File: config.mk
export PLATFORM = asap7
export DESIGN_NAME = grf_wb_arbiter_flat
export DESIGN_NICKNAME = d
export VERILOG_FILES = /design/src/rtl/grf_wb_arbiter_if.sv /design/src/rtl/grf_wb_arbiter.sv /design/src/flat_wrapper.sv
export SDC_FILE = /design/constraint.sdc
export NUM_CORES = 1
export LEC_CHECK = 0
export BUFFER_PORTS_ARGS = -buffer_cell BUFx2_ASAP7_75t_R
export CAP_MARGIN = 20
export CORE_ASPECT_RATIO = 1.4
export CORE_MARGIN = 1.5
export CORE_UTILIZATION = 50
export CORNER = TC
export DETAILED_ROUTE_END_ITERATION = 7
export HOLD_SLACK_MARGIN = 10.0
export PLACE_DENSITY_LB_ADDON = 0.25
export SLEW_MARGIN = 30
export SYNTH_ARGS = -nofsm -noshare
export SYNTH_HDL_FRONTEND = slang
export SYNTH_SLANG_ARGS = --single-unit
File: constraint.sdc
# times in ps, capacitances in fF
create_clock -name clk -period 465 [get_ports clk]
set_clock_uncertainty 10 [all_clocks]
set_input_delay 69.75 -clock clk [delete_from_list [all_inputs] [get_ports clk]]
set_output_delay 69.75 -clock clk [all_outputs]
set_load 10 [all_outputs]
File: src/rtl/grf_wb_arbiter_if.sv
// Bundle of register-file write-back signals: pipeline and multiply/divide
// requests, the merged write port, forwarding queries and the stall request.
interface grf_wb_arbiter_if;
    logic        p_we;
    logic [4:0]  p_rw;
    logic [31:0] p_data;
    logic [31:0] p_pc;

    logic        md_valid;
    logic        md_ready;
    logic [4:0]  md_rw;
    logic [31:0] md_data;
    logic [31:0] md_pc;

    logic        grf_we;
    logic [4:0]  grf_rw;
    logic [31:0] grf_busW;
    logic [31:0] grf_pc;

    logic [4:0]  q_ra;
    logic [4:0]  q_rb;
    logic        hit_a;
    logic        hit_b;
    logic [31:0] fwd_a;
    logic [31:0] fwd_b;

    logic        pipe_stall;

    modport master (
        output p_we, p_rw, p_data, p_pc,
        output md_valid, md_rw, md_data, md_pc,
        output q_ra, q_rb,
        input  md_ready, grf_we, grf_rw, grf_busW, grf_pc,
        input  hit_a, hit_b, fwd_a, fwd_b, pipe_stall
    );

    modport slave (
        input  p_we, p_rw, p_data, p_pc,
        input  md_valid, md_rw, md_data, md_pc,
        input  q_ra, q_rb,
        output md_ready, grf_we, grf_rw, grf_busW, grf_pc,
        output hit_a, hit_b, fwd_a, fwd_b, pipe_stall
    );
endinterface

File: src/rtl/grf_wb_arbiter.sv
// Merges the pipeline WB stage and a queued multiply/divide unit onto the single
// register-file write port, with WAW kill, starvation stall and forwarding lookups.
module grf_wb_arbiter #(
    parameter int DEPTH        = 2,
    parameter int STARVE_LIMIT = 4
) (
    input logic             clk,
    input logic             reset,
    grf_wb_arbiter_if.slave bus
);
    localparam int PtrW    = (DEPTH > 1) ? $clog2(DEPTH) : 1;
    localparam int CntW    = $clog2(DEPTH) + 1;
    localparam int StarveW = $clog2(STARVE_LIMIT + 1);
    localparam logic [CntW-1:0]    FullCount = CntW'(DEPTH);
    localparam logic [StarveW-1:0] StarveMax = StarveW'(STARVE_LIMIT);

    typedef struct packed {
        logic        live;
        logic [4:0]  rw;
        logic [31:0] data;
        logic [31:0] pc;
    } entryT;

    entryT queue [DEPTH];

    logic [PtrW-1:0]    rdPtr;
    logic [PtrW-1:0]    wrPtr;
    logic [CntW-1:0]    count;
    logic [StarveW-1:0] starveCnt;
    logic [StarveW-1:0] starveNext;
    logic               pipeStall;
    logic               grfWe;
    logic [4:0]         grfRw;
    logic [31:0]        grfBusW;
    logic [31:0]        grfPc;

    logic pValid;
    logic empty;
    logic full;
    logic push;
    logic pop;

    assign pValid = bus.p_we && (bus.p_rw != 5'd0);
    assign empty  = (count == '0);
    assign full   = (count == FullCount);
    assign push   = bus.md_valid && !full;
    // The pipeline cannot be stalled at write-back, so it always owns the port.
    assign pop    = !pValid && !empty;

    assign bus.md_ready   = !full;
    assign bus.pipe_stall = pipeStall;
    assign bus.grf_we     = grfWe;
    assign bus.grf_rw     = grfRw;
    assign bus.grf_busW   = grfBusW;
    assign bus.grf_pc     = grfPc;

    // NOTE: every variable written in always_comb gets a default first, so no latch is inferred.
    always_comb begin
        starveNext = starveCnt;
        if (empty || pop) begin
            starveNext = '0;
        end else if (starveCnt != StarveMax) begin
            starveNext = starveCnt + StarveW'(1);
        end
    end

    // Output register first, then queue oldest to newest; later matches are younger and win.
    function automatic logic [32:0] lookup(input logic [4:0] r);
        logic [32:0]     res;
        logic [PtrW-1:0] idx;
        res = '0;
        if (r != 5'd0) begin
            if (grfWe && grfRw == r) res = {1'b1, grfBusW};
            for (int k = 0; k < DEPTH; k++) begin
                idx = rdPtr + PtrW'(k);
                if (CntW'(k) < count && queue[idx].live && queue[idx].rw == r) begin
                    res = {1'b1, queue[idx].data};
                end
            end
        end
        return res;
    endfunction

    always_comb begin
        {bus.hit_a, bus.fwd_a} = lookup(bus.q_ra);
        {bus.hit_b, bus.fwd_b} = lookup(bus.q_rb);
    end

    always_ff @(posedge clk or posedge reset) begin
        if (reset) begin
            rdPtr     <= '0;
            wrPtr     <= '0;
            count     <= '0;
            starveCnt <= '0;
            pipeStall <= 1'b0;
            grfWe     <= 1'b0;
            grfRw     <= '0;
            grfBusW   <= '0;
            grfPc     <= '0;
        end else begin
            if (push) wrPtr <= wrPtr + PtrW'(1);
            if (pop)  rdPtr <= rdPtr + PtrW'(1);
            case ({push, pop})
                2'b10:   count <= count + CntW'(1);
                2'b01:   count <= count - CntW'(1);
                default: count <= count;
            endcase

            starveCnt <= starveNext;
            pipeStall <= (starveNext == StarveMax);

            if (pValid) begin
                grfWe   <= 1'b1;
                grfRw   <= bus.p_rw;
                grfBusW <= bus.p_data;
                grfPc   <= bus.p_pc;
            end else if (!empty) begin
                grfWe   <= queue[rdPtr].live;
                grfRw   <= queue[rdPtr].rw;
                grfBusW <= queue[rdPtr].data;
                grfPc   <= queue[rdPtr].pc;
            end else begin
                grfWe   <= 1'b0;
            end
        end
    end

    // NOTE: queue storage is not reset; count gates every read, so stale slots are never observed.
    always_ff @(posedge clk) begin
        if (pValid) begin
            for (int i = 0; i < DEPTH; i++) begin
                if (queue[i].rw == bus.p_rw) queue[i].live <= 1'b0;
            end
        end
        // Issued after the kill loop so a same-cycle push is younger and stays live.
        if (push) begin
            queue[wrPtr] <= '{live: (bus.md_rw != 5'd0), rw: bus.md_rw,
                               data: bus.md_data, pc: bus.md_pc};
        end
    end
endmodule

File: src/flat_wrapper.sv
// flat-port wrapper written by rule: the top's interface ports become plain ports
module grf_wb_arbiter_flat 
#(
    parameter int DEPTH        = 2,
    parameter int STARVE_LIMIT = 4
)
  (clk, reset, bus_p_we, bus_p_rw, bus_p_data, bus_p_pc, bus_md_valid, bus_md_rw, bus_md_data, bus_md_pc, bus_q_ra, bus_q_rb, bus_md_ready, bus_grf_we, bus_grf_rw, bus_grf_busW, bus_grf_pc, bus_hit_a, bus_hit_b, bus_fwd_a, bus_fwd_b, bus_pipe_stall);
  grf_wb_arbiter_if bus_i ();
  input logic clk;
  input logic reset;
  input wire logic [$bits(bus_i.p_we)-1:0] bus_p_we;
  input wire logic [$bits(bus_i.p_rw)-1:0] bus_p_rw;
  input wire logic [$bits(bus_i.p_data)-1:0] bus_p_data;
  input wire logic [$bits(bus_i.p_pc)-1:0] bus_p_pc;
  input wire logic [$bits(bus_i.md_valid)-1:0] bus_md_valid;
  input wire logic [$bits(bus_i.md_rw)-1:0] bus_md_rw;
  input wire logic [$bits(bus_i.md_data)-1:0] bus_md_data;
  input wire logic [$bits(bus_i.md_pc)-1:0] bus_md_pc;
  input wire logic [$bits(bus_i.q_ra)-1:0] bus_q_ra;
  input wire logic [$bits(bus_i.q_rb)-1:0] bus_q_rb;
  output wire logic [$bits(bus_i.md_ready)-1:0] bus_md_ready;
  output wire logic [$bits(bus_i.grf_we)-1:0] bus_grf_we;
  output wire logic [$bits(bus_i.grf_rw)-1:0] bus_grf_rw;
  output wire logic [$bits(bus_i.grf_busW)-1:0] bus_grf_busW;
  output wire logic [$bits(bus_i.grf_pc)-1:0] bus_grf_pc;
  output wire logic [$bits(bus_i.hit_a)-1:0] bus_hit_a;
  output wire logic [$bits(bus_i.hit_b)-1:0] bus_hit_b;
  output wire logic [$bits(bus_i.fwd_a)-1:0] bus_fwd_a;
  output wire logic [$bits(bus_i.fwd_b)-1:0] bus_fwd_b;
  output wire logic [$bits(bus_i.pipe_stall)-1:0] bus_pipe_stall;
  assign bus_i.p_we = bus_p_we;
  assign bus_i.p_rw = bus_p_rw;
  assign bus_i.p_data = bus_p_data;
  assign bus_i.p_pc = bus_p_pc;
  assign bus_i.md_valid = bus_md_valid;
  assign bus_i.md_rw = bus_md_rw;
  assign bus_i.md_data = bus_md_data;
  assign bus_i.md_pc = bus_md_pc;
  assign bus_i.q_ra = bus_q_ra;
  assign bus_i.q_rb = bus_q_rb;
  assign bus_md_ready = bus_i.md_ready;
  assign bus_grf_we = bus_i.grf_we;
  assign bus_grf_rw = bus_i.grf_rw;
  assign bus_grf_busW = bus_i.grf_busW;
  assign bus_grf_pc = bus_i.grf_pc;
  assign bus_hit_a = bus_i.hit_a;
  assign bus_hit_b = bus_i.hit_b;
  assign bus_fwd_a = bus_i.fwd_a;
  assign bus_fwd_b = bus_i.fwd_b;
  assign bus_pipe_stall = bus_i.pipe_stall;
  grf_wb_arbiter #(.DEPTH(DEPTH), .STARVE_LIMIT(STARVE_LIMIT)) u_core (.clk(clk), .reset(reset), .bus(bus_i));
endmodule
File: asap7_excerpts/config.mk
# From asap7/config.mk (excerpt)
# The design's config.mk overrides what is set with ?=.
export DONT_USE_CELLS          = *x1p*_ASAP7* *xp*_ASAP7*
export DONT_USE_CELLS          += SDF* ICG*
export IO_PLACER_H             ?= M4
export IO_PLACER_V             ?= M5
export MIN_ROUTING_LAYER       ?= M2
export MIN_CLK_ROUTING_LAYER   ?= M4
export MAX_ROUTING_LAYER       ?= M7
File: asap7_excerpts/tech.lef
# From asap7/lef/asap7_tech_1x_201209.lef (excerpt)
LAYER M2
  TYPE ROUTING ;
  DIRECTION HORIZONTAL ;
  WIDTH 0.018 ;
  PITCH 0.045 0.036 ;
END M2
LAYER M3
  TYPE ROUTING ;
  DIRECTION VERTICAL ;
  PITCH 0.036 ;
  WIDTH 0.018 ;
END M3
LAYER M4
  TYPE ROUTING ;
  DIRECTION HORIZONTAL ;
  PITCH 0.048 ;
  WIDTH 0.024 ;
END M4
LAYER M5
  TYPE ROUTING ;
  DIRECTION VERTICAL ;
  PITCH 0.048 ;
  WIDTH 0.024 ;
END M5
LAYER M6
  TYPE ROUTING ;
  DIRECTION HORIZONTAL ;
  PITCH 0.064 ;
  WIDTH 0.032 ;
END M6
LAYER M7
  TYPE ROUTING ;
  DIRECTION VERTICAL ;
  PITCH 0.064 ;
  WIDTH 0.032 ;
  TYPE ROUTING ;
  DIRECTION VERTICAL ;
END M7
# From asap7/lef/asap7sc7p5t_28_R_1x_220121a.lef (excerpt)
SITE asap7sc7p5t
  CLASS CORE ;
  SIZE 0.054 BY 0.270 ;
END asap7sc7p5t
File: asap7_excerpts/setRC.tcl
# From asap7/setRC.tcl (excerpt)
# Resistance in kohm and capacitance in fF, per um of wire. Final timing uses extracted values instead.
set_layer_rc -layer M2 -resistance 4.62311E-02 -capacitance 1.84542E-01
set_layer_rc -layer M3 -resistance 3.63251E-02 -capacitance 1.53955E-01
set_layer_rc -layer M4 -resistance 2.03083E-02 -capacitance 1.89434E-01
set_layer_rc -layer M5 -resistance 1.93005E-02 -capacitance 1.71593E-01
set_layer_rc -layer M6 -resistance 1.18619E-02 -capacitance 1.76146E-01
set_layer_rc -layer M7 -resistance 1.25311E-02 -capacitance 1.47030E-01
set_wire_rc -signal -resistance 3.23151E-02 -capacitance 1.73323E-01
set_wire_rc -clock -resistance 5.13971E-02 -capacitance 1.44549E-01
File: asap7_excerpts/cells.lib
/* An excerpt, not the whole library; the values are those that the flow read. It holds, for a
   selection of cell families, the type with the most total area after synthesis (run 1). It also
   covers part of the worst setup path after synthesis (run 1). Some of that path's arcs have their
   delay table, in full. Further tables are examples, with their first few index points only. Units
   and nominal conditions, the same in each file, are given once. Everything else is left out. */
/* asap7/lib/NLDM/asap7sc7p5t_AO_RVT_TT_nldm_211120.lib.gz */
library (asap7sc7p5t_AO_RVT_TT_nldm_211120) {
  delay_model : table_lookup;
  capacitive_load_unit (1,ff);
  leakage_power_unit : "1pW";
  time_unit : "1ps";
  voltage_unit : "1V";
  nom_temperature : 25;
  nom_voltage : 0.7;
  operating_conditions (PVT_0P7V_25C) {
    process : 1;
    temperature : 25;
    voltage : 0.7;
  }
  cell (AO21x1_ASAP7_75t_R) {
    area : 0.08748;
    leakage_power () {
      value : 121.333;
    }
    pin (Y) {
      direction : output;
      function : "(A1 * A2) + (B)";
      max_capacitance : 46.08;
    }
    pin (A1) {
      direction : input;
      capacitance : 0.556025;
    }
    pin (A2) {
      direction : input;
      capacitance : 0.57002;
    }
    pin (B) {
      direction : input;
      capacitance : 0.570737;
    }
  }
}
/* asap7/lib/NLDM/asap7sc7p5t_INVBUF_RVT_TT_nldm_220122.lib.gz */
library (asap7sc7p5t_INVBUF_RVT_TT_nldm_211120) {
  lu_table_template (delay_template_7x7_x1) {
    variable_1 : input_net_transition;
    variable_2 : total_output_net_capacitance;
  }
  cell (BUFx3_ASAP7_75t_R) {
    area : 0.08748;
    pin (Y) {
      direction : output;
      function : "A";
      max_capacitance : 92.16;
      timing () {
        related_pin : "A";
        timing_sense : positive_unate;
        timing_type : combinational;
        cell_rise (delay_template_7x7_x1) {
          index_1 ("5, 10, 20, 40, 80, 160, 320");
          index_2 ("1.44, 2.88, 5.76, 11.52, 23.04, 46.08, 92.16");
          values ( \
            "15.3359, 17.743, 21.9643, 29.8402, 45.2127, 75.7325, 136.685", \
            "17.108, 19.5031, 23.7218, 31.6066, 46.9681, 77.5072, 138.462", \
            "20.3993, 22.7706, 26.961, 34.7612, 50.1283, 80.6707, 141.619", \
            "25.6271, 28.069, 32.3295, 40.228, 55.5787, 85.9752, 146.954", \
            "32.6833, 35.2581, 39.5581, 47.4627, 62.842, 93.3083, 154.336", \
            "41.9449, 44.8229, 49.3642, 57.2867, 72.6131, 103.187, 164.469", \
            "53.6869, 56.99, 62.0785, 70.2437, 85.4655, 115.86, 176.886" \
          );
        }
      }
    }
    pin (A) {
      direction : input;
      capacitance : 0.62959;
    }
  }
}
/* asap7/lib/NLDM/asap7sc7p5t_OA_RVT_TT_nldm_211120.lib.gz */
library (asap7sc7p5t_OA_RVT_TT_nldm_211120) {
  cell (OA31x2_ASAP7_75t_R) {
    area : 0.2187;
    leakage_power () {
      value : 191.122;
    }
    pin (Y) {
      direction : output;
      function : "(A1 * B1) + (A2 * B1) + (A3 * B1)";
      max_capacitance : 92.16;
    }
    pin (A1) {
      direction : input;
      capacitance : 0.881756;
    }
    pin (A2) {
      direction : input;
      capacitance : 0.886317;
    }
    pin (A3) {
      direction : input;
      capacitance : 1.06364;
    }
    pin (B1) {
      direction : input;
      capacitance : 0.5018;
    }
  }
}
/* asap7/lib/NLDM/asap7sc7p5t_SEQ_RVT_TT_nldm_220123.lib */
library (asap7sc7p5t_SEQ_RVT_TT_nldm_220123) {
  lu_table_template (delay_template_7x7) {
    variable_1 : input_net_transition;
    variable_2 : total_output_net_capacitance;
  }
  power_lut_template (passive_power_template_7x1) {
    variable_1 : input_transition_time;
  }
  cell (DFFASRHQNx1_ASAP7_75t_R) {
    area : 0.37908;
    pin (QN) {
      direction : output;
      function : "IQN";
      max_capacitance : 46.08;
      timing () {
        related_pin : "CLK";
        timing_sense : non_unate;
        timing_type : rising_edge;
        cell_fall (delay_template_7x7) {
          index_1 ("5, 10, 20, 40, 80, 160, 320");
          index_2 ("0.72, 1.44, 2.88, 5.76, 11.52, 23.04, 46.08");
          values ( \
            "52.3163, 58.133, 67.2161, 80.6453, 102.26, 141.037, 216.121", \
            "54.0278, 59.8579, 68.9454, 82.3745, 103.994, 142.767, 217.848", \
            "57.3852, 63.2169, 72.3062, 85.7377, 107.359, 146.133, 221.215", \
            "63.0432, 68.8819, 77.9739, 91.4094, 113.046, 151.79, 226.828", \
            "71.2421, 77.1001, 86.1947, 99.6339, 121.274, 160.028, 235.072", \
            "82.509, 88.3227, 97.4044, 110.844, 132.466, 171.227, 246.26", \
            "97.6352, 103.419, 112.47, 125.896, 147.549, 186.348, 261.403" \
          );
        }
      }
    }
    pin (CLK) {
      direction : input;
      capacitance : 0.462899;
    }
    pin (D) {
      direction : input;
      capacitance : 0.561679;
    }
    pin (RESETN) {
      direction : input;
      capacitance : 0.73979;
    }
    pin (SETN) {
      direction : input;
      capacitance : 1.07945;
    }
    ff (IQN,IQNN) {
      clear : "!SETN";
      clocked_on : "CLK";
      next_state : "!D";
      preset : "!RESETN";
    }
  }
  cell (DFFHQNx1_ASAP7_75t_R) {
    area : 0.2916;
    leakage_power () {
      value : 229.737;
    }
    pin (QN) {
      direction : output;
      function : "IQN";
      max_capacitance : 46.08;
    }
    pin (CLK) {
      direction : input;
      capacitance : 0.474736;
      internal_power () {
        when : "(!D * !QN)";
        fall_power (passive_power_template_7x1) {
          index_1 ("5, 10, 20");
          values ( \
            "0.573837, 0.570405, 0.564506" \
          );
        }
      }
    }
    pin (D) {
      direction : input;
      capacitance : 0.558822;
    }
    ff (IQN,IQNN) {
      clocked_on : "CLK";
      next_state : "!D";
    }
  }
}
/* asap7/lib/NLDM/asap7sc7p5t_SIMPLE_RVT_TT_nldm_211120.lib.gz */
library (asap7sc7p5t_SIMPLE_RVT_TT_nldm_211120) {
  lu_table_template (delay_template_7x7_x1) {
    variable_1 : input_net_transition;
    variable_2 : total_output_net_capacitance;
  }
  cell (AND2x2_ASAP7_75t_R) {
    area : 0.08748;
    pin (Y) {
      direction : output;
      function : "(A * B)";
      max_capacitance : 92.16;
      timing () {
        related_pin : "A";
        timing_sense : positive_unate;
        timing_type : combinational;
        cell_fall (delay_template_7x7_x1) {
          index_1 ("5, 10, 20, 40, 80, 160, 320");
          index_2 ("1.44, 2.88, 5.76, 11.52, 23.04, 46.08, 92.16");
          values ( \
            "19.9919, 23.1239, 28.4419, 38.1415, 57.0317, 94.551, 169.473", \
            "21.725, 24.9537, 30.1952, 40.002, 58.8645, 96.4032, 171.287", \
            "25.4196, 28.5315, 33.8085, 43.554, 62.4467, 99.9708, 174.893", \
            "32.0602, 35.2617, 40.5906, 50.3558, 69.2527, 106.786, 181.715", \
            "42.0096, 45.4473, 51.0381, 60.9304, 79.8153, 117.313, 192.227", \
            "56.0245, 59.8294, 65.762, 75.786, 94.7709, 132.358, 207.182", \
            "75.3548, 79.7091, 86.2756, 96.7841, 115.751, 153.2, 228.1" \
          );
        }
      }
    }
    pin (A) {
      direction : input;
      capacitance : 0.483326;
    }
    pin (B) {
      direction : input;
      capacitance : 0.526322;
    }
  }
}
# == Word level (Yosys, flattened, before mapping) ==
# Memories as Yosys holds them, arrays and structs flattened.
# Index checks and enable logic that the tools add are counted.
# word_totals
ram_bits,140
inputBits,152
mem_count,1
output_inout_bits,138
ff_bits,78
word_cells,79
# mem_list
memory,depth,word_bits,rd,rd_ports_with_merged_regs,write_ports,line_no,rtl
u_core.queue,2,70,4,0,3,grf_wb_arbiter.sv:24,entryT queue [DEPTH];
# classes
mux,27
n_eq_ne,14
add_sub_neg,5
reduce_logical,21
magnitude_cmp,2
# op_table
operator,count
33-bit 2-to-1 mux,8
32-bit 2-to-1 mux,4
5-bit == test,8
5-bit nonzero test,4
1-bit logical AND,11
1-bit 2-to-1 mux,10
5-bit 2-to-1 mux,2
3-bit 2-to-1 mux,2
"2-bit == test, second input constant",2
"1-bit by 2-bit less-than comparator with 1-bit output, first input constant",2
2-bit case mux with 2 select lines,1
"3-bit by 1-bit adder with 3-bit output, second input constant",1
"3-bit == test, second input constant",1
1-bit zero test,3
"3-bit inequality test, second input constant",1
"1-bit adder, second input constant",2
"2-bit by 1-bit adder with 2-bit output, second input constant",1
"2-bit by 1-bit == test with 1-bit output, second input constant",1
2-bit zero test,1
"2-bit by 1-bit inequality test with 1-bit output, second input constant",1
2-bit nonzero test,1
"2-bit by 1-bit subtractor with 2-bit output, second input constant",1
1-bit logical OR,1

# == Longest topological paths before layout ==
# Gate-level depths: netlist (run 1).
# depth
depth_word,7
ltp_mapped,9
ltp_nobuf,6

# == Worst setup path before layout (run 1) ==
# OpenSTA, ideal clock, no wires.
# synth_timing
path_type,flip-flop to output port
startpoint,reg u_core.rdPtr
endpoint,out bus_fwd_a[12]
path_stages_with_launch,10
required_ps,385.2
arrival_time_ps,340.1
path_slack_ps,45.1
path_buffers,3
path_cell_list,DFFASRHQNx1 BUFx6f AND2x2 AO21x2 XOR2x2 AND4x1 BUFx6f BUFx3 AND3x1 OA31x2
# synth_via
elab_chain_cells,6
elab_cells_between_ends,11
# synth_rtl
item,line_no,rtl
start: declaration,grf_wb_arbiter.sv:26,logic [PtrW-1:0] rdPtr;
start signal: assignment,grf_wb_arbiter.sv:102,if (pop) rdPtr <= rdPtr + PtrW'(1);
1-bit adder or memory 2 x 70 bit (tied branches),--,
memory 2 x 70 bit (*),--,
5-bit == test or 1-bit logical AND (tied branches),grf_wb_arbiter.sv:76,if (CntW'(k) < count && queue[idx].live && queue[idx].rw == r) begin
1-bit logical AND or 33-bit 2-to-1 mux (tied branches),grf_wb_arbiter.sv:76,
33-bit 2-to-1 mux (*),grf_wb_arbiter.sv:76,
33-bit 2-to-1 mux (*),grf_wb_arbiter.sv:72,if (r != 5'd0) begin
end: declaration,flat_wrapper.sv:28,output wire logic [$bits(bus_i.fwd_a)-1:0] bus_fwd_a;
# Mark *: on every way between the ends. The rest lies on a longest branch, timed or not.

# == Worst setup path after layout (run 1) ==
# layout_timing
startpoint,reg u_core.rdPtr
endpoint,out bus_fwd_a[1]
# The elaborated chain is that of the path after synthesis.

# == Cells and area after synthesis (run 1), for the excerpt's cell types ==
# synth_cells_by_type
lib_cell,count,area_um2
DFFHQNx1,140,40.824
DFFASRHQNx1,78,29.568
AO21x1,214,18.721
OA31x2,78,17.059
AND2x2,51,4.461
BUFx3,20,1.750
types not in the excerpt (34),1020,98.386
total,1601,210.768

# == Slew, load and delay along the worst setup path after synthesis (run 1) ==
# OpenSTA, ideal clock, no wires.
# synth_path_start
path_type,flip-flop to output port
launch_clock_arrival_ps,0.0
# synth_path_arcs
lib_cell,pins,edge_in_out,input_slew_ps,load_cap_fF,cell_delay_ps,t_out_ps
DFFASRHQNx1,CLK -> QN,rise -> fall,0.0,2.97,65.9,65.9
BUFx6f,A -> Y,fall -> fall,38.7,5.55,29.0,94.9
AND2x2,A -> Y,fall -> fall,12.0,0.57,20.5,115.5
AO21x2,B -> Y,fall -> fall,7.9,3.34,30.5,146.0
XOR2x2,B -> Y,fall -> rise,17.9,0.57,34.7,180.7
AND4x1,D -> Y,rise -> rise,9.1,1.74,35.9,216.6
BUFx6f,A -> Y,rise -> rise,23.4,5.14,22.5,239.1
BUFx3,A -> Y,rise -> rise,12.2,6.31,25.2,264.3
AND3x1,B -> Y,rise -> rise,22.6,0.87,27.7,291.9
OA31x2,A2 -> Y,rise -> rise,14.4,10.00,48.2,340.1
# synth_capture
arrival_time_ps,340.1
required_ps,385.2
path_slack_ps,45.1

==> impl_metrics.py, run 1 <==
metrics = {
    "outcome": {
        "outcome": "finished, violations left",
        "violations": "negative setup slack",
    },
    "worst_setup_path": {
        "cp_max_fo": 6,
        "crit_path_end_kind": "output pin",
        "rr_startpoint": "u_core.count[0]",
        "crit_type": "register to output pin",
        "cp.arrival_ps": 444,
        "worstPathRequired_ps": 385,
        "regToRegSetupSlack_ps": 103,
        "r2r_end": "u_core.queue[0][47]",
        "crit_path_start": "u_core.rdPtr",
        "crit_path_start_kind": "register",
        "cp-endpoint": "bus_fwd_a[1]",
        "reg2reg_depth": 6,
    },
    "placement": {
        "pre_cts_slack_ps": 3.42,
        "portBuffers": 289,
        "hpwl_mm": 4.25,
        "place_congestion": 0.612,
        "placed_cell_area_sq_um": 236,
    },
    "synthesis": {
        "syn_area_per_cell_sq_um": 0.132,
        "synth-seq-cells": 218,
        "async_flop_share_pct": 35.8,
        "netlist_instances": 1601,
        "seq_area_frac_synth_pct": 33.4,
        "syn-cell-area_sq_um": 211,
        "ys_warn_count": 1,
        "synthFlopType": "DFFHQNx1",
        "synth.distinct_cells": 40,
    },
    "finish": {
        "finalInstanceArea_sq_um": 265,
        "n_antenna_cell": 0,
        "multi_input_area_sq_um": 122,
        "final_cell_mix": "BUFx2 (394), AO21x1 (210), NOR2x1 (174)",
        "fillers": 2061,
        "nNetsFinal": 2246,
        "ff_latch_area_sq_um": 70.4,
        "area_growth_pct": 25.9,
        "fin_util_pct": 63.7,
        "final_common_cell": "BUFx2",
        "drive_gt1_share_pct": 43.0,
    },
    "cts": {
        "htree_num_levels": 1,
        "cts_tree": "done",
        "root_buffer": "BUFx8",
        "clock-sinks": 218,
        "clk_pin_slew_worst_paths_ps": 19,
        "cts_made_buffers": 14,
        "clk_latency_ps": 84,
        "clockBufferDepth": 3,
    },
    "drt": {
        "wire_per_inst_microns": 2.58,
        "m2Wirelength_mm": 2.04,
        "drc": 0,
        "first_pass_iters": 4,
        "drt_iter0_markers": 487,
        "dr_wl_m3_mm": 2.92,
        "antenna_left": 0,
        "wl_mm": 5.87,
        "vias_per_cell": 7.60,
        "m4WireLength_microns": 666,
        "vias": 17300,
    },
    "global_route": {
        "grt_pass1_wl_mm": 8.72,
        "track_usage_pct": 12.2,
        "grt_pass1_vias": 15600,
        "grt_max_degree": 103,
        "overflow": 0,
    },
    "sta": {
        "timing.fmax_mhz": 1910,
        "setup_viol": 66,
        "timing.final.crit_period_ps": 524,
        "setup_slack_ps": -58.9,
        "relSlewSlack_pct": 51.6,
        "fin_tns_setup_ps": -3453,
        "rsz0062_at_grt": "true",
        "finalHoldViolCount": 0,
        "finalCritPeriodShare_pct": 113,
        "slew_violations": 0,
        "worstMarginPinSlew_ps": 155,
    },
    "die": {
        "die_height_microns": 27.3,
        "rows": 89,
        "die_area_sq_um": 555,
        "fp.coreArea_sq_um": 417,
        "start_util_pct": 50.6,
        "fp.dieW_microns": 20.4,
        "io_pins": 290,
    },
    "power_and_ir_drop": {
        "ir_worst_vdd_v": 0.00598,
        "leakagePower_nw": 231,
        "total_power_w": 0.00447,
        "cellPowerDensity_mw_per_mm2": 16900,
    },
    "worst_hold_path": {
        "hold_path.class": "input port to register",
    },
    "job": {
        "max_cap_viol_count": 0,
    },
}
==> per-stage QoR <==
step           std cells  hold WS [ps]
2_1_floorplan       1678          56.9
3_3_place_gp        2058          58.4
3_5_place_dp        2058          60.1
4_1_cts             2263          10.0
5_1_grt             2280          10.7
6_report            2280          14.5
==> critical path: stages, from the launching register on <==
cell	delay (ps)
DFFASRHQNx1	66
BUFx3	28
AND2x2	21
AO21x2	31
XOR2x2	36
AND4x1	36
BUFx6f	27
BUFx6f	25
AND3x1	27
OA31x2	31
BUFx6f	23
==> area by class of cell <==
| class | count | area share (%) |
|---|---|---|
| inverter | 149 | 2.48 |
| tap | 178 | 1.96 |
| tie | 78 | 1.29 |
| timing repair buffer | 555 | 19.5 |
| clock buffer | 17 | 1.75 |
| clock inverter | 7 | 0.527 |
| multi-input combinational | 1078 | 46.0 |
| sequential | 218 | 26.5 |
==> power by group <==
group          internal, W  total (W)  switching (W)
logic              0.00118    0.00277        0.00159
registers          0.00101    0.00127       0.000259
clock network     0.000221   0.000434       0.000213
total              0.00241    0.00447        0.00206
==> how the worst min path moves through the flow <==
stage,cells past startpoint,start,endpoint
floorplan,2,u_core.queue[0][69],u_core.queue[0][69]
global placement,2,u_core.queue[0][69],u_core.queue[0][69]
detailed placement,2,u_core.queue[0][25],u_core.queue[0][25]
CTS,4,bus_p_pc[27],u_core.bus.grf_pc[27]
global route,3,bus_md_pc[22],u_core.queue[0][22]
finish,3,bus_md_pc[3],u_core.queue[1][3]
==> metal layers <==
layer / global-route usage (%) / vias up / part of all wire (%)
M6: 0 / 0 / 0
M2: 26.3 / 9497 / 35
M1: - / 6467 / -
M3: 26.1 / 1184 / 50
M4: 3.58 / 167 / 11
M7: 0 / - / 0
M5: 3.15 / 4 / 4.1
==> cells in the mapped netlist (all sizes together) (5+ instances only) <==
library cell    n  area, sq um
AOI21          35         4.08
AOI211         66         11.5
OA211          63         7.35
INV           149         6.55
XNOR2          22         3.59
NAND2          73         6.44
OR4             5        0.510
AND3           97         8.60
AND2           51         4.46
NOR2          175         15.4
DFFASRHQN      78         29.6
OA31           78         17.1
OA21           68         6.94
AO22           20         2.62
AO32            6        0.700
XOR2           24         3.85
AO21          219         19.2
OR3            27         2.36
BUF           156         12.2
AO221          32         4.67
DFFHQN        140         40.8
==> cell families (layout without fill, tap and decap cells) <==
family | after synthesis | in the layout | synth area share, %
AND/OR/NAND/NOR | 438 | 439 | 18.5
flip-flops | 218 | 218 | 33.4
buffers and inverters | 305 | 728 | 8.88
XOR/XNOR | 46 | 46 | 3.53
AO/OA/AOI/OAI | 593 | 593 | 35.7
other | 1 | 78 | 0.0208
==> registers in the layout (all words and copies together) (netlist names) <==
signal	cells
u_core.bus.grf_we	1
u_core.queue	140
u_core.bus.grf_busW	32
u_core.bus.pipe_stall	1
u_core.bus.grf_pc	32
u_core.count	2
u_core.wrPtr	1
u_core.bus.grf_rw	5
u_core.starveCnt	3
u_core.rdPtr	1
==> what timing repair did <==
action,4_1_cts,5_1_grt
hold buffers,164,6
endpoints found under the setup margin,66,66
pin swaps,12,15
cloned,8,2
hold endpoints to repair,206,21
setup buffers,9,6
resized for setup,247,10
(Power assumes the default switching activity.)
==> run 2, diff against run 1 <==
- SKIP_LAST_GASP: default -> 1
==> run 2 against run 1 <==
Effect of this change:
- the run still ends with negative setup slack unresolved
- sequential power is essentially flat
- register-to-register slack improved by 5 ps
- clock power hardly changed
==> impl_metrics.py, run 2 (same netlist as run 1, synthesis figures left out) <==
metrics = {
    "outcome": {
        "outcome": "finished, violations left",
        "violations": "negative setup slack",
    },
    "die": {
        "fp.dieW_microns": 20.4,
        "start_util_pct": 50.6,
        "io_pins": 290,
        "die_height_microns": 27.3,
        "rows": 89,
        "fp.coreArea_sq_um": 417,
        "die_area_sq_um": 555,
    },
    "global_route": {
        "track_usage_pct": 12.2,
        "overflow": 0,
        "gr-max-usage-layer": "M2",
        "grt_max_degree": 103,
        "grt_use_m4_pct": 3.58,
        "gr-usage-m2_pct": 26.3,
        "grt_pass1_vias": 15600,
        "m3_usage_pct": 26.1,
        "grt_pass1_wl_mm": 8.72,
    },
    "power_and_ir_drop": {
        "p_int_w": 0.00241,
        "seq_power_share_pct": 28.4,
        "clkPwrFrac_pct": 9.7,
        "ir_worst_vdd_v": 0.00598,
        "swShare_pct": 46.1,
        "leakagePower_nw": 231,
        "cellPowerDensity_mw_per_mm2": 16900,
        "comb_power_share_pct": 61.9,
        "p_sw_w": 0.00206,
    },
    "sta": {
        "worstMarginPinSlew_ps": 151,
        "rsz0062_at_grt": "true",
        "relSlewSlack_pct": 52.9,
        "setup_viol": 66,
        "fin_tns_setup_ps": -3462,
        "finalHoldViolCount": 0,
        "finalCritPeriodShare_pct": 113,
        "timing.final.crit_period_ps": 524,
        "timing.fmax_mhz": 1910,
        "setup_slack_ps": -58.9,
        "slew_violations": 0,
    },
    "worst_setup_path": {
        "crit_slowest_cell": "DFFASRHQNx1",
        "cpPeakStageDelay_ps": 66,
        "crit_type": "register to output pin",
        "path_cells": "BUFx3 -> AND2x2 -> AO21x2 -> XOR2x2 -> AND4x1 -> BUFx6f -> BUFx12f -> AND3x1 -> OA31x2 -> BUFx6f",
        "worstPathRequired_ps": 385,
        "crit_path_end_kind": "output pin",
        "path_common_cell": "BUFx6f",
        "cp_max_fo": 14,
        "crit_path_start_kind": "register",
        "cp.arrival_ps": 444,
    },
    "drt": {
        "drc": 0,
        "drt_iter0_markers": 479,
        "first_pass_iters": 4,
        "vias": 17300,
        "wl_mm": 5.89,
        "wire_per_inst_microns": 2.58,
        "antenna_left": 0,
        "vias_per_cell": 7.61,
    },
    "placement": {
        "pre_cts_slack_ps": 3.42,
        "portBuffers": 289,
        "hpwl_mm": 4.25,
        "place_congestion": 0.612,
    },
    "finish": {
        "final_common_cell": "BUFx2",
        "n_antenna_cell": 0,
        "area_growth_pct": 25.9,
        "final_cell_mix": "BUFx2 (395), AO21x1 (210), NOR2x1 (174)",
        "fillers": 2062,
        "fin_util_pct": 63.7,
        "regMostFlops": "u_core.queue",
        "drive_gt1_share_pct": 43.0,
        "largest_reg_flops": 140,
        "nNetsFinal": 2246,
    },
    "worst_hold_path": {
        "hold_path.class": "input port to register",
    },
    "cts": {
        "clk_pin_slew_worst_paths_ps": 19,
        "root_buffer": "BUFx8",
        "htree_num_levels": 1,
        "cts_tree": "done",
        "clockBufferDepth": 3,
        "clk_latency_ps": 84,
        "cts_made_buffers": 14,
        "clock-sinks": 218,
    },
    "job": {
        "max_cap_viol_count": 0,
    },
}
run 2: cell types whose count changed in the layout (fill, tap and decap cells not counted):
cell / previous run / this run
BUFx3: 43 / 42
BUFx2: 394 / 395
run 2: path summary, 6_finish.rpt:
path / from / end / slack, ps / depth (start not counted)
min in group asynchronous: reset / u_core.bus.grf_pc[2] / 30 / 5
min: bus_md_pc[3] / u_core.queue[1][3] / 15 / 3
max reg2reg: u_core.count[0] / u_core.queue[0][47] / 108 / 6
min reg2reg: u_core.queue[0][69] / u_core.queue[0][69] / 60 / 2
max in group asynchronous: reset / u_core.bus.grf_busW[24] / 327 / 7
max: u_core.rdPtr / bus_fwd_b[15] / -59 / 10
run 2: power groups by stage:
stage | clock [W] | sequential (W) | combinational (W)
after global routing | 0.000453 | 0.00129 | 0.00286
after detailed placement | 0 | 0.00129 | 0.00256
after floorplan | 0 | 0.00125 | 0.00219
after global placement | 0 | 0.00128 | 0.00255
after CTS | 0.000438 | 0.00127 | 0.00272
final | 0.000433 | 0.00127 | 0.00277
run 2: timing repair:
| item | 4_1_cts | 5_1_grt |
|---|---|---|
| gates resized for setup | 246 | 10 |
| hold buffers | 164 | 6 |
| setup buffers | 9 | 6 |
| pin swaps | 8 | 18 |
| cloned | 8 | 2 |
| endpoints found under the hold margin | 206 | 21 |
| endpoints found under the setup margin | 66 | 66 |
run 2: area by class of cell:
class	count	area, sq um	share of cell area [%]
inverter	149	6.58	2.48
multi-input combinational	1078	122	46.0
clock inverter	7	1.40	0.528
timing repair buffer	555	51.7	19.5
tie	78	3.41	1.29
sequential	218	70.4	26.5
clock buffer	17	4.65	1.75
tap	178	5.19	1.96
run 2: worst max-delay path, delay by kind of cell, from the launching register on:
| family | cells | cell delay [ps] |
|---|---|---|
| buffers and inverters | 4 | 99 |
| AND/OR/NAND/NOR | 3 | 87 |
| flip-flops | 1 | 66 |
| AO/OA/AOI/OAI | 2 | 60 |
| XOR/XNOR | 1 | 36 |
run 2: per-layer routing:
layer / up-vias / wire length, microns
M5: 2 / 241
M3: 1217 / 2940
M7: - / 0
M4: 166 / 682
M1: 6467 / -
M2: 9495 / 2030
M6: 0 / 0
run 2: stage by stage:
step / cells / total power (W) / instance area (sq um) / hold slack, ps
6_report: 2280 / 0.00447 / 265 / 15.0
5_1_grt: 2280 / 0.00460 / 265 / 10.7
4_1_cts: 2263 / 0.00442 / 263 / 10.0
3_5_place_dp: 2058 / 0.00385 / 236 / 60.1
3_3_place_gp: 2058 / 0.00383 / 236 / 58.4
2_1_floorplan: 1678 / 0.00344 / 214 / 56.9
==> run 3, diff against run 2 <==
- CORE_ASPECT_RATIO: 1.4 -> 1.5
==> run 3 against run 2 <==
Effect of this change:
- non-clock buffer count decreased by 34
- critical endpoint is now bus_fwd_a[15]
- largest cell class unchanged
- the run still ends with negative setup slack unresolved
- combinational power barely moved
- worst hold slack got worse by 0.89 ps
- first-iteration DRC count grew 1.0%
- cell count down 1.3%
==> impl_metrics.py, run 3 (same netlist as run 1, synthesis figures left out) <==
metrics = {
    "die": {
        "die_height_microns": 28.1,
        "fp.dieW_microns": 19.8,
        "fp.coreArea_sq_um": 416,
        "start_util_pct": 50.7,
        "rows": 92,
        "die_area_sq_um": 556,
        "io_pins": 290,
    },
    "cts": {
        "clk_latency_ps": 84,
        "cts_tree": "done",
        "clockBufferDepth": 3,
        "clock-sinks": 218,
        "cts_made_buffers": 14,
        "root_buffer": "BUFx8",
        "htree_num_levels": 1,
        "clk_pin_slew_worst_paths_ps": 18,
    },
    "sta": {
        "timing.fmax_mhz": 1840,
        "timing.final.crit_period_ps": 544,
        "relSlewSlack_pct": 43.4,
        "slew_violations": 0,
        "setup_slack_ps": -78.8,
        "finalHoldViolCount": 0,
        "worstMarginPinSlew_ps": 181,
        "rsz0062_at_grt": "true",
        "finalCritPeriodShare_pct": 117,
        "hold_ws_ps": 14.2,
        "setup_viol": 66,
    },
    "finish": {
        "ff_latch_area_sq_um": 70.4,
        "nNetsFinal": 2211,
        "multi_input_area_sq_um": 122,
        "fillers": 2079,
        "finalInstanceArea_sq_um": 260,
        "regMostFlops": "u_core.queue",
        "n_antenna_cell": 0,
        "final_cell_mix": "BUFx2 (393), AO21x1 (214), NOR2x1 (174)",
        "largest_reg_flops": 140,
        "drive_gt1_share_pct": 42.0,
        "final_common_cell": "BUFx2",
        "area_growth_pct": 23.4,
    },
    "global_route": {
        "overflow": 0,
        "track_usage_pct": 12.3,
        "grt_max_degree": 103,
        "grt_pass1_vias": 15400,
        "grt_pass1_wl_mm": 8.77,
    },
    "placement": {
        "hpwl_mm": 4.27,
        "portBuffers": 289,
        "pre_cts_slack_ps": 5.40,
        "placed_cell_area_sq_um": 234,
        "place_congestion": 0.644,
    },
    "power_and_ir_drop": {
        "leakagePower_nw": 218,
        "comb_power_share_pct": 61.6,
        "ir_worst_vdd_v": 0.00652,
        "cellPowerDensity_mw_per_mm2": 17100,
        "swShare_pct": 46.6,
        "total_power_w": 0.00445,
        "seq_power_share_pct": 28.7,
        "p_int_w": 0.00237,
        "p_sw_w": 0.00208,
        "clkPwrFrac_pct": 9.7,
    },
    "drt": {
        "wire_per_inst_microns": 2.68,
        "drc": 0,
        "first_pass_iters": 4,
        "vias_per_cell": 7.56,
        "vias": 17000,
        "wl_mm": 6.04,
        "antenna_left": 0,
        "drt_iter0_markers": 484,
    },
    "worst_hold_path": {
        "hold_path.class": "input port to register",
    },
    "worst_setup_path": {
        "crit_path_start_kind": "register",
        "cp.arrival_ps": 464,
        "worstPathRequired_ps": 385,
        "path_cells": "BUFx12 -> NAND2x2 -> OA211x2 -> OA221x2 -> NAND3x2 -> BUFx10 -> OR3x1 -> OA211x2 -> BUFx3",
        "crit_type": "register to output pin",
        "crit_slowest_cell": "DFFASRHQNx1",
        "cp_top_family": "buffers and inverters",
        "cpPeakStageDelay_ps": 73,
        "cp_max_fo": 66,
        "path_common_cell": "OA211x2",
        "path_buf_inv": 3,
        "crit_path_end_kind": "output pin",
    },
    "outcome": {
        "outcome": "finished, violations left",
        "violations": "negative setup slack",
    },
    "job": {
        "max_cap_viol_count": 0,
    },
}
[run 3: cell types whose count changed in the layout (fill, tap and decap cells not counted), sizes merged]
cell  previous run  this run
BUF            572       537
INV            153       154
AND3            98        97
[run 3: power groups by stage]
stage / sequential [W] / clock (W) / combinational, W
2_1_floorplan: 0.00125 / 0 / 0.00219
3_3_place_gp: 0.00129 / 0 / 0.00253
3_5_place_dp: 0.00129 / 0 / 0.00255
4_1_cts: 0.00127 / 0.000437 / 0.00265
5_1_grt: 0.00129 / 0.000453 / 0.00282
6_report: 0.00128 / 0.000432 / 0.00274
[run 3: path summary, 6_finish.rpt]
check / start / to / slack, ps / depth (start not counted)
worst max-delay path: u_core.rdPtr / bus_fwd_a[15] / -79 / 9
worst min-delay path: bus_p_pc[7] / u_core.bus.grf_pc[7] / 14 / 4
worst max register to register: u_core.count[0] / u_core.queue[0][30] / 90 / 6
worst min register to register: u_core.queue[0][69] / u_core.queue[0][69] / 59 / 2
max in group asynchronous: reset / u_core.bus.grf_busW[10] / 297 / 5
min in group asynchronous: reset / u_core.bus.grf_pc[2] / 27 / 4
[run 3: final cells by class]
class                   instances  share of cell area [%]
flip-flops and latches        218                    27.1
clock inverters                 8                   0.549
clock buffers                  16                    1.76
inverters                     149                    2.52
well taps                     184                    2.06
multi-input cells            1077                    46.9
repair buffers                521                    17.9
tie cells                      78                    1.31
[run 3: through the flow]
stage,TNS (ps),utilization [%],std cells
6_report,-4660,62.5,2251
5_1_grt,-5382,62.5,2251
4_1_cts,-4274,61.6,2234
3_5_place_dp,0,56.3,2039
3_3_place_gp,0,56.3,2039
2_1_floorplan,0,-,1678
[run 3: what timing repair did]
action,CTS,global route
gates cloned,5,7
resized for setup,106,50
pin swaps,2,7
hold buffers,165,3
endpoints found under the hold margin,220,4
setup endpoints to repair,66,66
setup buffers,1,6
[run 3: worst reg2reg max path, stage by stage, from the launching register on]
cell         delay [ps]
DFFASRHQNx1          64
BUFx3                51
NAND2x1              51
AND3x1               39
BUFx6f               48
NOR2x1               75
AO21x1               28
[run 3: per-layer routing]
layer / vias up / GRT usage [%] / wire length [microns]
M1: 6396 / - / -
M3: 1274 / 26.9 / 3110
M5: 2 / 4.13 / 313
M7: - / 0 / 0
M2: 9122 / 25.2 / 1920
M4: 221 / 3.62 / 694
M6: 0 / 0 / 0
